===== config.mk =====
export PLATFORM = asap7
export DESIGN_NAME = clk_tick_frac_flat
export DESIGN_NICKNAME = d
export VERILOG_FILES = /design/src/rtl/clk_tick_frac_if.sv /design/src/rtl/clk_tick_frac.sv /design/src/flat_wrapper.sv
export SDC_FILE = /design/constraint.sdc
export NUM_CORES = 1
export LEC_CHECK = 0
export ABC_CLOCK_PERIOD_IN_PS = 1222
export BUFFER_PORTS_ARGS = -buffer_cell BUFx2_ASAP7_75t_R
export CAP_MARGIN = 20
export CELL_PAD_IN_SITES_DETAIL_PLACEMENT = 0
export CELL_PAD_IN_SITES_GLOBAL_PLACEMENT = 1
export CORE_AREA = 1.5 1.5 16 16.2
export CORNER = BC
export CTS_BUF_LIST = BUFx8_ASAP7_75t_R
export CTS_CLUSTER_SIZE = 30
export DETAILED_ROUTE_END_ITERATION = 8
export DIE_AREA = 0 0 17.5 17.7
export PLACE_DENSITY = 0.84
export SKIP_CTS_REPAIR_TIMING = 1
export SLEW_MARGIN = 20
export SYNTH_ARGS = -nofsm -noshare
export SYNTH_HDL_FRONTEND = slang
export SYNTH_SLANG_ARGS = --single-unit

===== constraint.sdc =====
# times in ps, capacitances in fF
create_clock -name AClkH -period 1222 [get_ports AClkH]
set_input_delay 244.4 -clock AClkH [delete_from_list [all_inputs] [get_ports AClkH]]
set_output_delay 244.4 -clock AClkH [all_outputs]
set_load 2 [all_outputs]

===== src/rtl/clk_tick_frac_if.sv =====
// Bus bundle for the fractional tick generator.
// The master side drives control and increment writes.
// The slave side returns the tick, overflow, capture and state outputs.
interface clk_tick_frac_if #(
    parameter int CCntW = 32
);
    logic             AClkHEn;
    logic             ACascadeI;
    logic             ARun;
    logic             AIncWr;
    logic [15:0]      AIncData;
    logic             AClrCnt;
    logic             ACapReq;
    logic             ATick;
    logic             AOvf;
    logic             ACapVld;
    logic [CCntW-1:0] ACapData;
    logic [1:0]       AState;

    modport master (
        output AClkHEn, ACascadeI, ARun, AIncWr, AIncData, AClrCnt, ACapReq,
        input  ATick, AOvf, ACapVld, ACapData, AState
    );

    modport slave (
        input  AClkHEn, ACascadeI, ARun, AIncWr, AIncData, AClrCnt, ACapReq,
        output ATick, AOvf, ACapVld, ACapData, AState
    );
endinterface


===== src/rtl/clk_tick_frac.sv =====
// Fractional tick generator.
// A 16-bit phase accumulator advances by the programmable increment on every
// cascade event. Each carry out of the accumulator becomes a one-cycle tick.
// The ticks are counted in a wrapping counter that can be cleared and captured.
module clk_tick_frac #(
    parameter logic [15:0] CIncReset = 16'h8000,
    parameter int          CCntW     = 32
) (
    input logic            AClkH,
    input logic            AResetH,
    clk_tick_frac_if.slave ABus
);

    typedef enum logic [1:0] {
        SIdle = 2'd0,
        SArm  = 2'd1,
        SRun  = 2'd2
    } StateT;

    localparam logic [CCntW-1:0] CCntOne = {{(CCntW-1){1'b0}}, 1'b1};

    StateT            fState;
    StateT            stateNext;
    logic [15:0]      fAcc;
    logic [15:0]      fInc;
    logic [15:0]      accNext;
    logic [15:0]      addend;
    logic [16:0]      phaseSum;
    logic [CCntW-1:0] fCnt;
    logic [CCntW-1:0] cntNext;
    logic [CCntW-1:0] fCapData;
    logic             fTick;
    logic             fOvf;
    logic             fCapVld;
    logic             isEvent;
    logic             accActive;
    logic             tickNext;
    logic             ovfNext;

    assign isEvent = ABus.AClkHEn & ABus.ACascadeI;

    // Next state: dropping ARun returns to idle from anywhere; arming waits for the first event.
    always_comb begin
        stateNext = fState;
        case (fState)
            SIdle:   if (ABus.ARun) stateNext = SArm;
            SArm:    if (!ABus.ARun) stateNext = SIdle;
                     else if (isEvent) stateNext = SRun;
            SRun:    if (!ABus.ARun) stateNext = SIdle;
            default: stateNext = SIdle;
        endcase
    end

    // State register; it advances only on enabled cycles.
    always_ff @(posedge AClkH or posedge AResetH) begin
        if (AResetH) begin
            fState <= SIdle;
        end else if (ABus.AClkHEn) begin
            fState <= stateNext;
        end
    end

    // Phase step and counter update; the first event after arming starts from a zero phase.
    always_comb begin
        addend    = (fState == SArm) ? 16'h0000 : fAcc;
        phaseSum  = {1'b0, addend} + {1'b0, fInc};
        accActive = isEvent && ((fState == SArm) || (fState == SRun));
        tickNext  = accActive & phaseSum[16];
        accNext   = fAcc;
        if (fState == SIdle) begin
            accNext = 16'h0000;
        end else if (accActive) begin
            accNext = phaseSum[15:0];
        end
        cntNext = fCnt;
        ovfNext = 1'b0;
        if (ABus.AClrCnt) begin
            cntNext = '0;
        end else if (tickNext) begin
            cntNext = fCnt + CCntOne;
            ovfNext = &fCnt;
        end
    end

    // Datapath registers; an increment write takes effect only from the next event.
    always_ff @(posedge AClkH or posedge AResetH) begin
        if (AResetH) begin
            fAcc     <= 16'h0000;
            fInc     <= CIncReset;
            fCnt     <= '0;
            fTick    <= 1'b0;
            fOvf     <= 1'b0;
            fCapVld  <= 1'b0;
            fCapData <= '0;
        end else if (ABus.AClkHEn) begin
            fAcc    <= accNext;
            fCnt    <= cntNext;
            fTick   <= tickNext;
            fOvf    <= ovfNext;
            fCapVld <= ABus.ACapReq;
            if (ABus.AIncWr) begin
                fInc <= ABus.AIncData;
            end
            if (ABus.ACapReq) begin
                fCapData <= cntNext;
            end
        end
    end

    assign ABus.ATick    = fTick;
    assign ABus.AOvf     = fOvf;
    assign ABus.ACapVld  = fCapVld;
    assign ABus.ACapData = fCapData;
    assign ABus.AState   = fState;

endmodule

===== src/flat_wrapper.sv =====
// flat-port wrapper written by rule: the top's interface ports become plain ports
module clk_tick_frac_flat 
#(
    parameter logic [15:0] CIncReset = 16'h8000,
    parameter int          CCntW     = 32
)
  (AClkH, AResetH, ABus_AClkHEn, ABus_ACascadeI, ABus_ARun, ABus_AIncWr, ABus_AIncData, ABus_AClrCnt, ABus_ACapReq, ABus_ATick, ABus_AOvf, ABus_ACapVld, ABus_ACapData, ABus_AState);
  clk_tick_frac_if #(.CCntW(CCntW)) ABus_i ();
  input logic AClkH;
  input logic AResetH;
  input wire logic [$bits(ABus_i.AClkHEn)-1:0] ABus_AClkHEn;
  input wire logic [$bits(ABus_i.ACascadeI)-1:0] ABus_ACascadeI;
  input wire logic [$bits(ABus_i.ARun)-1:0] ABus_ARun;
  input wire logic [$bits(ABus_i.AIncWr)-1:0] ABus_AIncWr;
  input wire logic [$bits(ABus_i.AIncData)-1:0] ABus_AIncData;
  input wire logic [$bits(ABus_i.AClrCnt)-1:0] ABus_AClrCnt;
  input wire logic [$bits(ABus_i.ACapReq)-1:0] ABus_ACapReq;
  output wire logic [$bits(ABus_i.ATick)-1:0] ABus_ATick;
  output wire logic [$bits(ABus_i.AOvf)-1:0] ABus_AOvf;
  output wire logic [$bits(ABus_i.ACapVld)-1:0] ABus_ACapVld;
  output wire logic [$bits(ABus_i.ACapData)-1:0] ABus_ACapData;
  output wire logic [$bits(ABus_i.AState)-1:0] ABus_AState;
  assign ABus_i.AClkHEn = ABus_AClkHEn;
  assign ABus_i.ACascadeI = ABus_ACascadeI;
  assign ABus_i.ARun = ABus_ARun;
  assign ABus_i.AIncWr = ABus_AIncWr;
  assign ABus_i.AIncData = ABus_AIncData;
  assign ABus_i.AClrCnt = ABus_AClrCnt;
  assign ABus_i.ACapReq = ABus_ACapReq;
  assign ABus_ATick = ABus_i.ATick;
  assign ABus_AOvf = ABus_i.AOvf;
  assign ABus_ACapVld = ABus_i.ACapVld;
  assign ABus_ACapData = ABus_i.ACapData;
  assign ABus_AState = ABus_i.AState;
  clk_tick_frac #(.CIncReset(CIncReset), .CCntW(CCntW)) u_core (.AClkH(AClkH), .AResetH(AResetH), .ABus(ABus_i));
endmodule

* Word level (Yosys, flattened, before mapping)
Index checks and enable logic that the tools add are counted.
** Word-level totals
- Register bits after elaboration :: 101
- Latch bits :: 0
- Memory bits (writable) :: 0
- Bits in read-only memories :: 0
- Bits of input ports :: 24
- Output and inout bits :: 37
- Word-level logic and storage cells :: 38
- Memories :: 0
** Cells by class
- $add $sub $neg :: 2
- Multipliers :: 0
- Div/mod/pow operators :: 0
- $lt $le $gt $ge :: 0
- Eq/ne operators :: 5
- Shift-type cells :: 0
- Mux-type cells :: 12
- Bitwise operators :: 2
- Reductions and logical operators :: 9
** Operators by type and width (number)
- $mux 32 :: 2
- $mux 16 :: 3
- $add 32x1->32 const B :: 1
- $reduce_and 32->1 :: 1
- $add 16x16->17 :: 1
- $mux 2 :: 4
- $pmux 2 s3 :: 1
- $reduce_and 2->1 :: 3
- $ne 2x2->1 const B :: 2
- $reduce_and 4->1 :: 1
- $ne 3x2->1 const B :: 1
- $and 1x1->1 :: 2
- $eq 2x1->1 const B :: 1
- $eq 2x2->1 const B :: 1
- $logic_not 2->1 :: 1
- $mux 1 :: 2
- $reduce_bool 2->1 :: 1
- $logic_and 1x1->1 :: 1
- $logic_or 1x1->1 :: 1

* Longest topological paths before layout
Gate-level depths: netlist of the first run.
- Depth after elaboration :: 6
- Depth in mapped cells :: 17

* Worst setup path before layout of the first run
Ideal clock, no wire load.
- Kind :: input to register
- Start :: input ABus_AClkHEn
- End :: register u_core.fCapData[27] (netlist: u_core.ABus.ACapData[27])
- Library setup time :: 14.9 ps
- Arrival :: 498.5 ps
- Required time :: 1207.1 ps
- Slack :: 708.6 ps
- Stages on the path :: 13
- Cells stage by stage :: BUFx3 -> NAND2x1 -> OR3x1 -> BUFx3 -> OR4x1 -> OR4x1 -> NOR2x2 -> AND3x4 -> OA21x2 -> BUFx3 -> BUFx6f -> AO31x2 -> AO32x1
** Between the ends
- Longest elaborated chain between the ends :: 5
- Elaborated cells between the ends (all ways) :: 6
- Those cells by class :: 2 x mux; 2 x bitwise; 2 x reduce/logical
** RTL lines
- start, declared :: line flat_wrapper.sv:11 : input wire logic [$bits(ABus_i.AClkHEn)-1:0] ABus_AClkHEn;
- $and 1x1->1 :: line clk_tick_frac.sv:40 : assign isEvent = ABus.AClkHEn & ABus.ACascadeI;
- $logic_and 1x1->1 :: line clk_tick_frac.sv:67 : accActive = isEvent && ((fState == SArm) || (fState == SRun));
- $and 1x1->1 :: line clk_tick_frac.sv:68 : tickNext = accActive & phaseSum[16];
- $mux 32 :: line clk_tick_frac.sv:79 : end else if (tickNext) begin
- $mux 32 :: line clk_tick_frac.sv:77 : if (ABus.AClrCnt) begin
- end signal, assigned :: line clk_tick_frac.sv:105 : fCapData <= cntNext;
- end, declared :: line clk_tick_frac.sv:31 : logic [CCntW-1:0] fCapData;
Parallel ways exist; a longest one is shown, timed or not.
A chain may end at the register's enable or synchronous reset.

* Worst setup path after layout of the first run
- Start :: input ABus_AClkHEn
- End :: register u_core.fCapData[28] (netlist: u_core.ABus.ACapData[28])
The elaborated chain is that of the path after synthesis.

==> flow_metrics.env, run 1 <==
export IMPL_status="complete, no violations"
export IMPL_synth_yosys_seq_area_share=0.3725
export IMPL_critPathLaunchType="input pin"
export IMPL_syn_cell_area_um2=102.8
export IMPL_vias=7536
export IMPL_finalNetCount=909
export IMPL_num_antenna_cells=0
export IMPL_grt_pass1_wl_mm=3.343
export IMPL_clk_pin_slew_ps=15
export IMPL_cts_num_sinks=101
export IMPL_cts_tree="done"
export IMPL_crit_type="in2reg"
export IMPL_p_per_area_nw_per_um2=3159
export IMPL_p_total_uw=356.4
export IMPL_peakVddDrop_mv=1.049
export IMPL_yosysTopAreaCellShare=0.3725
export IMPL_drtIter0Drc=199
export IMPL_synth_area_leaders="DFFASRHQNx1 37%, AO21x1 4.9%, OA21x2 4.6%"
export IMPL_yosys_most_used_dff="DFFASRHQNx1"
export IMPL_fmax_mhz=1823
export IMPL_syn_area_per_cell_um2=0.1340
export IMPL_wl_mm=2.073
export IMPL_ys_async_sr_fraction=1.000
export IMPL_cts_made_buffers=9
export IMPL_port_buffers=60
export IMPL_tightestPinTransition_ps=214.7
export IMPL_yosysWarnings=1
export IMPL_drive_gt1_frac=0.2770
export IMPL_fp_row_count=54
export IMPL_final_setup_viol_count=0
export IMPL_start_util=0.4871
export IMPL_hpwl_mm=1.441
export IMPL_synth_cell_types=40
export IMPL_hold_violations=0
export IMPL_routedWlPerCell_um=2.081
export IMPL_yosys_area_top_type="DFFASRHQNx1"
export IMPL_grt_setup_unrepaired="false"
export IMPL_vias_per_cell=7.566
export IMPL_worst_ep_required_time_ps=1260
export IMPL_grt_pass1_vias=6739
export IMPL_drt_pass1_iterations=4
export IMPL_cts_max_level=3
export IMPL_min_period_over_period=0.4489
export IMPL_slew_headroom=0.3292
export IMPL_final_core_util=0.5345
export IMPL_grt_use_total=0.08079
export IMPL_clk_latency_ps=45
export IMPL_syn2layout_area_growth_pct=9.731
export IMPL_arrival_ps=586
export IMPL_setup_tns_final_ps=0
export IMPL_holdCritPathClass="reg2reg"
export IMPL_overflow=0
export IMPL_drt_drc_violations_left=0
export IMPL_ant_nets=0
export IMPL_period_needed_ps=548.5
export IMPL_synth_common_cells="101 x DFFASRHQNx1, 99 x INVx1, 57 x AO21x1"
export IMPL_die_h_um=17.70
export IMPL_cp_max_fo=37
export IMPL_synth_seq_cells=101
export IMPL_die_w_um=17.50
export IMPL_drv_cap=0
export IMPL_place_congestion=0.5440
export IMPL_ioPinCount=61
export IMPL_yosysMostFrequentCell="DFFASRHQNx1"
export IMPL_critPathCaptureType="flop"
export IMPL_grt_max_degree=62
export IMPL_syn_inst=767
export IMPL_hold_worst_slack_ps=40.75
export IMPL_coreArea_um2=211.0
export IMPL_cts_root_buf="BUFx8"
export IMPL_die_area_um2=309.8
export IMPL_leakagePower_nw=57.55
export IMPL_skew_ps=5.174
export IMPL_clockBufferDepth=2
export IMPL_slew_violations=0
[state kept, by name (all words and copies together) (netlist names)]
| name | flops |
|---|---|
| u_core.ABus.ACapVld | 1 |
| u_core.fInc | 16 |
| u_core.ABus.ATick | 1 |
| u_core.ABus.AOvf | 1 |
| u_core.fCnt | 32 |
| u_core.fAcc | 16 |
| u_core.ABus.AState | 2 |
| u_core.ABus.ACapData | 32 |
[cell type report]
class	count	area (um^2)
clock buffer	11	1.925
clock inverter	4	0.3645
fill	1153	98.21
inverter	100	4.403
multi-input combinational	510	55.78
sequential	101	38.29
tap	108	3.149
tie	101	4.418
timing repair buffer	61	4.461
[placed cells by master (no fill, tap or decap), drive strengths merged, types with 24 or more instances in the layout]
master	instances
AND3	24
AO21	57
AO32	26
BUF	72
DFFASRHQN	101
INV	104
NAND2	35
NOR2	43
OA21	46
OA211	30
OAI21	33
OR3	37
TIEHI	101
XNOR2	30
[final timing paths]
kind	startpoint	end	slack (ps)	depth (start not counted)
max	ABus_AClkHEn	u_core.ABus.ACapData[28]	673	10
min	u_core.ABus.AOvf	u_core.ABus.AOvf	41	1
max reg2reg	u_core.ABus.AState[0]	u_core.fCnt[3]	676	13
min reg2reg	u_core.ABus.AOvf	u_core.ABus.AOvf	41	1
max in group asynchronous	AResetH	u_core.fAcc[12]	873	3
min in group asynchronous	AResetH	u_core.fInc[1]	228	2
[metal layers]
layer,track usage,up-vias,routed length [um]
M7,0,-,0
M6,0,0,0
M5,0.01593,0,32
M4,0.01803,37,168
M3,0.1620,383,1041
M2,0.1982,4299,831
M1,-,2817,-
[where the power goes]
part	total (mW)	internal [mW]	switching, mW
combinational	0.140	0.0695	0.0703
sequential	0.128	0.104	0.0241
clock	0.0883	0.0429	0.0454
[per-stage QoR]
stage,instance area [um^2],instances,worst slack (ps)
floorplan,107.2,867,708.6
global placement,110.5,981,632.8
detailed placement,110.5,981,630.1
CTS,112.8,996,675.4
global route,112.8,996,658.9
finish,112.8,996,673.5
[critical path, cell delays in order]
cell and delay [ps]:
BUFx2 55, NAND2x1 23, OR3x1 44, OR4x1 36, OR4x1 35, NOR2x2 14
AND3x4 23, OAI21x1 28, OR5x1 43, AO32x1 22
[kinds of logic (layout without fill, tap and decap cells)]
logic type | after synthesis | in the layout | share of synthesized area
other cells | 1 | 101 | 0.0004255
compound gates | 241 | 241 | 0.2679
xor+xnor | 38 | 38 | 0.05943
buf+inv | 155 | 176 | 0.08440
fa+ha+maj | 14 | 14 | 0.01858
simple gates | 217 | 217 | 0.1967
flops | 101 | 101 | 0.3725
Power figures use the tool's default switching activity.
==> run 2, diff against run 1 <==
ABC_CLOCK_PERIOD_IN_PS = 443   (was 1222)
CORE_AREA = 1.5 1.5 16.8 17   (was 1.5 1.5 16 16.2)
DIE_AREA = 0 0 18.3 18.5   (was 0 0 17.5 17.7)
PLACE_DENSITY = 0.8   (was 0.84)
clock period = 443 ps   (was 1222 ps; I/O delays follow)
==> flow_metrics.env, run 2 (synthesis gave the netlist of run 1 again) <==
export IMPL_grt_setup_unrepaired="false"
export IMPL_final_area_um2=113.9
export IMPL_die_w_um=18.30
export IMPL_start_util=0.4449
export IMPL_cp_max_fo=19
export IMPL_wl_mm=2.133
export IMPL_status="complete, no violations"
export IMPL_die_h_um=18.50
export IMPL_reg2reg_depth=13
export IMPL_finalNonFillerCells=1011
export IMPL_overflow=0
export IMPL_worstHoldPathCells=1
export IMPL_clk_pin_slew_ps=15
export IMPL_p_per_area_nw_per_um2=8598
export IMPL_cts_root_buf="BUFx8"
export IMPL_die_area_um2=338.6
export IMPL_coreArea_um2=231.1
export IMPL_grt_use_total=0.07541
export IMPL_leakagePower_nw=58.28
export IMPL_final_setup_viol_count=0
export IMPL_place_congestion=0.5394
export IMPL_vias=7598
export IMPL_drtIter0Drc=202
export IMPL_final_core_util=0.4931
export IMPL_port_buffers=60
export IMPL_vias_per_cell=7.515
export IMPL_cts_max_level=3
export IMPL_hold_violations=0
export IMPL_drive_gt1_frac=0.2859
export IMPL_finalNetCount=919
export IMPL_period_needed_ps=396.4
export IMPL_hpwl_mm=1.479
export IMPL_critPathCaptureType="flop"
export IMPL_crit_chain="INVx1, AND2x2, NOR2x1, FAx1, OA21x2, OA21x2, OAI21x1, AND3x1, AOI21x1, NOR3x1, NOR2x1, OR5x1, OAI21x1"
export IMPL_clockBufferDepth=2
export IMPL_mostFrequentLayoutCells="101 x DFFASRHQNx1, 101 x TIEHIx1, 98 x INVx1"
export IMPL_peakVddDrop_mv=2.050
export IMPL_grt_pass1_wl_mm=3.393
export IMPL_routedWlPerCell_um=2.110
export IMPL_fillers=1224
export IMPL_critPathLaunchType="flop"
export IMPL_cp_slowest_cell="NOR2x1"
export IMPL_setup_tns_final_ps=0
export IMPL_grt_pass1_vias=6620
export IMPL_worst_ep_required_time_ps=471
export IMPL_min_period_over_period=0.8949
export IMPL_skew_ps=4.835
export IMPL_ant_nets=0
export IMPL_placed_area_um2=111.6
export IMPL_fmax_mhz=2522
export IMPL_crit_type="reg2reg"
export IMPL_slew_violations=0
export IMPL_drv_cap=0
export IMPL_cts_tree="done"
export IMPL_ioPinCount=61
export IMPL_holdCritPathClass="reg2reg"
export IMPL_clk_latency_ps=45
export IMPL_cts_made_buffers=9
export IMPL_tightestPinTransition_ps=113.5
export IMPL_cts_num_sinks=101
export IMPL_drt_drc_violations_left=0
export IMPL_dp_cells=995
export IMPL_grt_max_degree=47
export IMPL_max_stage_delay_ps=58
export IMPL_fp_row_count=56
export IMPL_num_antenna_cells=0
export IMPL_syn2layout_area_growth_pct=10.84
export IMPL_arrival_ps=425
export IMPL_slew_headroom=0.6453
export IMPL_drt_pass1_iterations=4
## run 2: cell types whose count changed in the layout (fill, tap and decap cells not counted)
cell,before,now
BUFx3,1,10
BUFx6f,0,1
BUFx8,11,9
CKINVDCx5p33,0,1
INVx2,2,3
INVx3,1,2
INVx4,1,2
INVx5,2,1
## run 2: layout make-up
class / instances / area, um^2 / share of cell area
flip-flops and latches: 101 / 38.29 / 0.3361
repair buffers: 71 / 5.395 / 0.04735
tie cells: 101 / 4.418 / 0.03878
inverters: 100 / 4.403 / 0.03865
well taps: 112 / 3.266 / 0.02867
multi-input cells: 510 / 55.78 / 0.4896
clock inverters: 7 / 0.8019 / 0.007039
clock buffers: 9 / 1.575 / 0.01382
## run 2: worst paths after layout
check	start	to	slack (ps)
worst min-delay path	u_core.ABus.AOvf	u_core.ABus.AOvf	41
worst max-delay path	u_core.ABus.AState[0]	u_core.fCnt[1]	47
worst min register to register	u_core.ABus.AOvf	u_core.ABus.AOvf	41
min in group asynchronous	AResetH	u_core.fInc[2]	64
max in group asynchronous	AResetH	u_core.fCnt[15]	305
worst max register to register	u_core.ABus.AState[0]	u_core.fCnt[1]	47
## run 2: critical path, delay by kind of cell, from the launching register on
| family | cells | cell delay (ps) |
|---|---|---|
| compound gates | 5 | 77 |
| buf+inv | 1 | 10 |
| fa+ha+maj | 1 | 27 |
| flops | 1 | 44 |
| simple gates | 6 | 218 |
## run 2: per-stage QoR
| stage | hold WS, ps | power (mW) | setup WS [ps] |
|---|---|---|---|
| floorplan | 37.47 | 0.7091 | 20.70 |
| global placement | 40.46 | 0.7484 | 58.58 |
| detailed placement | 40.74 | 0.7499 | 53.86 |
| CTS | 41.03 | 0.9836 | 50.16 |
| global route | 42.12 | 1.014 | 32.59 |
| finish | 41.34 | 0.9796 | 46.56 |
## run 2: metal layers
layer	up-vias	wire (um)	global-route usage
M1	2837	-	-
M2	4346	880	0.1877
M3	375	1037	0.1478
M4	40	167	0.01364
M5	0	48	0.01858
M6	0	0	0
M7	-	0	0
## run 2: power breakdown
group,internal (mW),switching [mW]
Clock,0.102,0.133
Sequential,0.287,0.0626
Combinational,0.196,0.199
==> run 3, diff against run 2 <==
CORE_AREA = 1.5 1.5 17.7 17.9   (was 1.5 1.5 16.8 17)
CTS_BUF_LIST = BUFx8_ASAP7_75t_R BUFx16f_ASAP7_75t_R   (was BUFx8_ASAP7_75t_R)
DIE_AREA = 0 0 19.2 19.4   (was 0 0 18.3 18.5)
PLACE_DENSITY = 0.73   (was 0.8)
==> flow_metrics.env, run 3 (synthesis gave the netlist of run 1 again) <==
export IMPL_skew_ps=4.433
export IMPL_holdCritPathClass="reg2reg"
export IMPL_cp_max_fo=19
export IMPL_worst_ep_required_time_ps=473
export IMPL_leakagePower_nw=58.20
export IMPL_cts_num_sinks=101
export IMPL_fillers=1399
export IMPL_fp_row_count=60
export IMPL_die_w_um=19.20
export IMPL_dp_cells=1002
export IMPL_syn2layout_area_growth_pct=11.19
export IMPL_p_per_area_nw_per_um2=8610
export IMPL_place_congestion=0.5418
export IMPL_ioPinCount=61
export IMPL_switching_share=0.4058
export IMPL_tightestPinTransition_ps=129.5
export IMPL_mostFrequentLayoutCells="101 x DFFASRHQNx1, 101 x TIEHIx1, 98 x INVx1"
export IMPL_clk_latency_ps=45
export IMPL_vias=7607
export IMPL_setup_tns_final_ps=0
export IMPL_die_h_um=19.40
export IMPL_hpwl_mm=1.532
export IMPL_routedWlPerCell_um=2.160
export IMPL_fmax_mhz=2496
export IMPL_grt_setup_unrepaired="false"
export IMPL_grt_use_total=0.06989
export IMPL_drv_cap=0
export IMPL_regToRegStartpoint="u_core.ABus.AState[0]"
export IMPL_critPathLaunchType="flop"
export IMPL_wl_m2_um=961
export IMPL_clkPwrFrac=0.245
export IMPL_drtIter0Drc=228
export IMPL_critPathLaunch="u_core.ABus.AState[0]"
export IMPL_overflow=0
export IMPL_critPathCaptureType="flop"
export IMPL_seqCellArea_um2=38.29
export IMPL_final_setup_viol_count=0
export IMPL_die_area_um2=372.5
export IMPL_vias_per_cell=7.472
export IMPL_min_period_over_period=0.9042
export IMPL_wl_m4_um=119
export IMPL_wl_m3_mm=1.071
export IMPL_start_util=0.3930
export IMPL_grt_pass1_vias=6651
export IMPL_peakVddDrop_mv=2.139
export IMPL_clockBufferDepth=2
export IMPL_grt_pass1_wl_mm=3.455
export IMPL_ant_nets=0
export IMPL_arrival_ps=431
export IMPL_num_antenna_cells=0
export IMPL_slew_violations=0
export IMPL_p_int_uw=584.6
export IMPL_period_needed_ps=400.6
export IMPL_status="complete, no violations"
export IMPL_p_switching_uw=399.4
export IMPL_wl_mm=2.199
export IMPL_grt_max_degree=43
export IMPL_finalNonFillerCells=1018
export IMPL_hold_violations=0
export IMPL_coreArea_um2=261.6
export IMPL_cts_root_buf="BUFx8"
export IMPL_comb_power_share=0.400
export IMPL_finalNetCount=918
export IMPL_clk_pin_slew_ps=18
export IMPL_hp_start="u_core.ABus.AOvf"
export IMPL_top_layer="M5"
export IMPL_cts_made_buffers=9
export IMPL_drive_gt1_frac=0.2851
export IMPL_crit_type="reg2reg"
export IMPL_port_buffers=60
export IMPL_slew_headroom=0.5953
export IMPL_multi_input_area_um2=55.78
export IMPL_drt_pass1_iterations=4
export IMPL_cts_max_level=3
export IMPL_cts_tree="done"
export IMPL_drt_drc_violations_left=0
export IMPL_power_frac_seq=0.355
==> run 3: cell count changes in the layout (fill, tap and decap cells not counted), sizes merged <==
cell,delta
INV,-1
BUF,-1
CKINVDC,+1
==> run 3: metrics by stage <==
step | hold slack (ps) | total power, mW | instance area (um^2) | utilization | setup slack, ps
2_1_floorplan | 37.47 | 0.7091 | 107.2 | - | 20.70
5_1_grt | 42.09 | 1.019 | 114.3 | 0.4370 | 33.27
6_report | 41.45 | 0.9841 | 114.3 | 0.4370 | 42.43
4_1_cts | 40.81 | 0.9887 | 114.3 | 0.4370 | 48.38
3_3_place_gp | 40.94 | 0.7477 | 111.6 | 0.4268 | 55.92
3_5_place_dp | 40.52 | 0.7487 | 111.6 | 0.4268 | 52.30
==> run 3: power groups by stage <==
| stage | logic [mW] | registers (mW) | clock network [mW] |
|---|---|---|---|
| after floorplan | 0.379 | 0.330 | 0 |
| after global placement | 0.392 | 0.356 | 0 |
| after detailed placement | 0.393 | 0.355 | 0 |
| after CTS | 0.394 | 0.350 | 0.245 |
| after global routing | 0.411 | 0.354 | 0.254 |
| final | 0.393 | 0.350 | 0.241 |
==> run 3: cell type report <==
cell class	instances	share of cell area
Clock buffer	9	0.01378
Sequential cell	101	0.3350
Multi-Input combinational cell	510	0.4881
Tie cell	101	0.03865
Timing Repair Buffer	70	0.04592
Clock inverter	7	0.009440
Inverter	100	0.03853
Tap cell	120	0.03062
==> run 3: final timing paths <==
kind / to / slack [ps] / cells past startpoint
max: u_core.ABus.ACapData[28] / 42 / 13
min: u_core.ABus.AOvf / 41 / 1
max reg2reg: u_core.ABus.ACapData[28] / 42 / 13
min reg2reg: u_core.ABus.AOvf / 41 / 1
max in group asynchronous: u_core.fCnt[6] / 300 / 3
min in group asynchronous: u_core.fInc[2] / 55 / 2
==> run 3: per-layer routing <==
metal  global-route usage  vias up
M7                      0        -
M5                0.01719        0
M4                0.01224       40
M6                      0        0
M2                 0.1744     4424
M1                      -     2835
M3                 0.1375      308
==> run 3: critical path, stage by stage, from the launching register on <==
cell and delay [ps]:
DFFASRHQNx1 44, INVx1 11, AND2x2 21, NOR2x1 13, FAx1 33, AO221x1 27, OA21x2 17, OAI21x1 9
AND3x1 19, AOI21x1 20, NOR3x1 54, OAI21x1 56, OR5x1 35, AO32x1 20
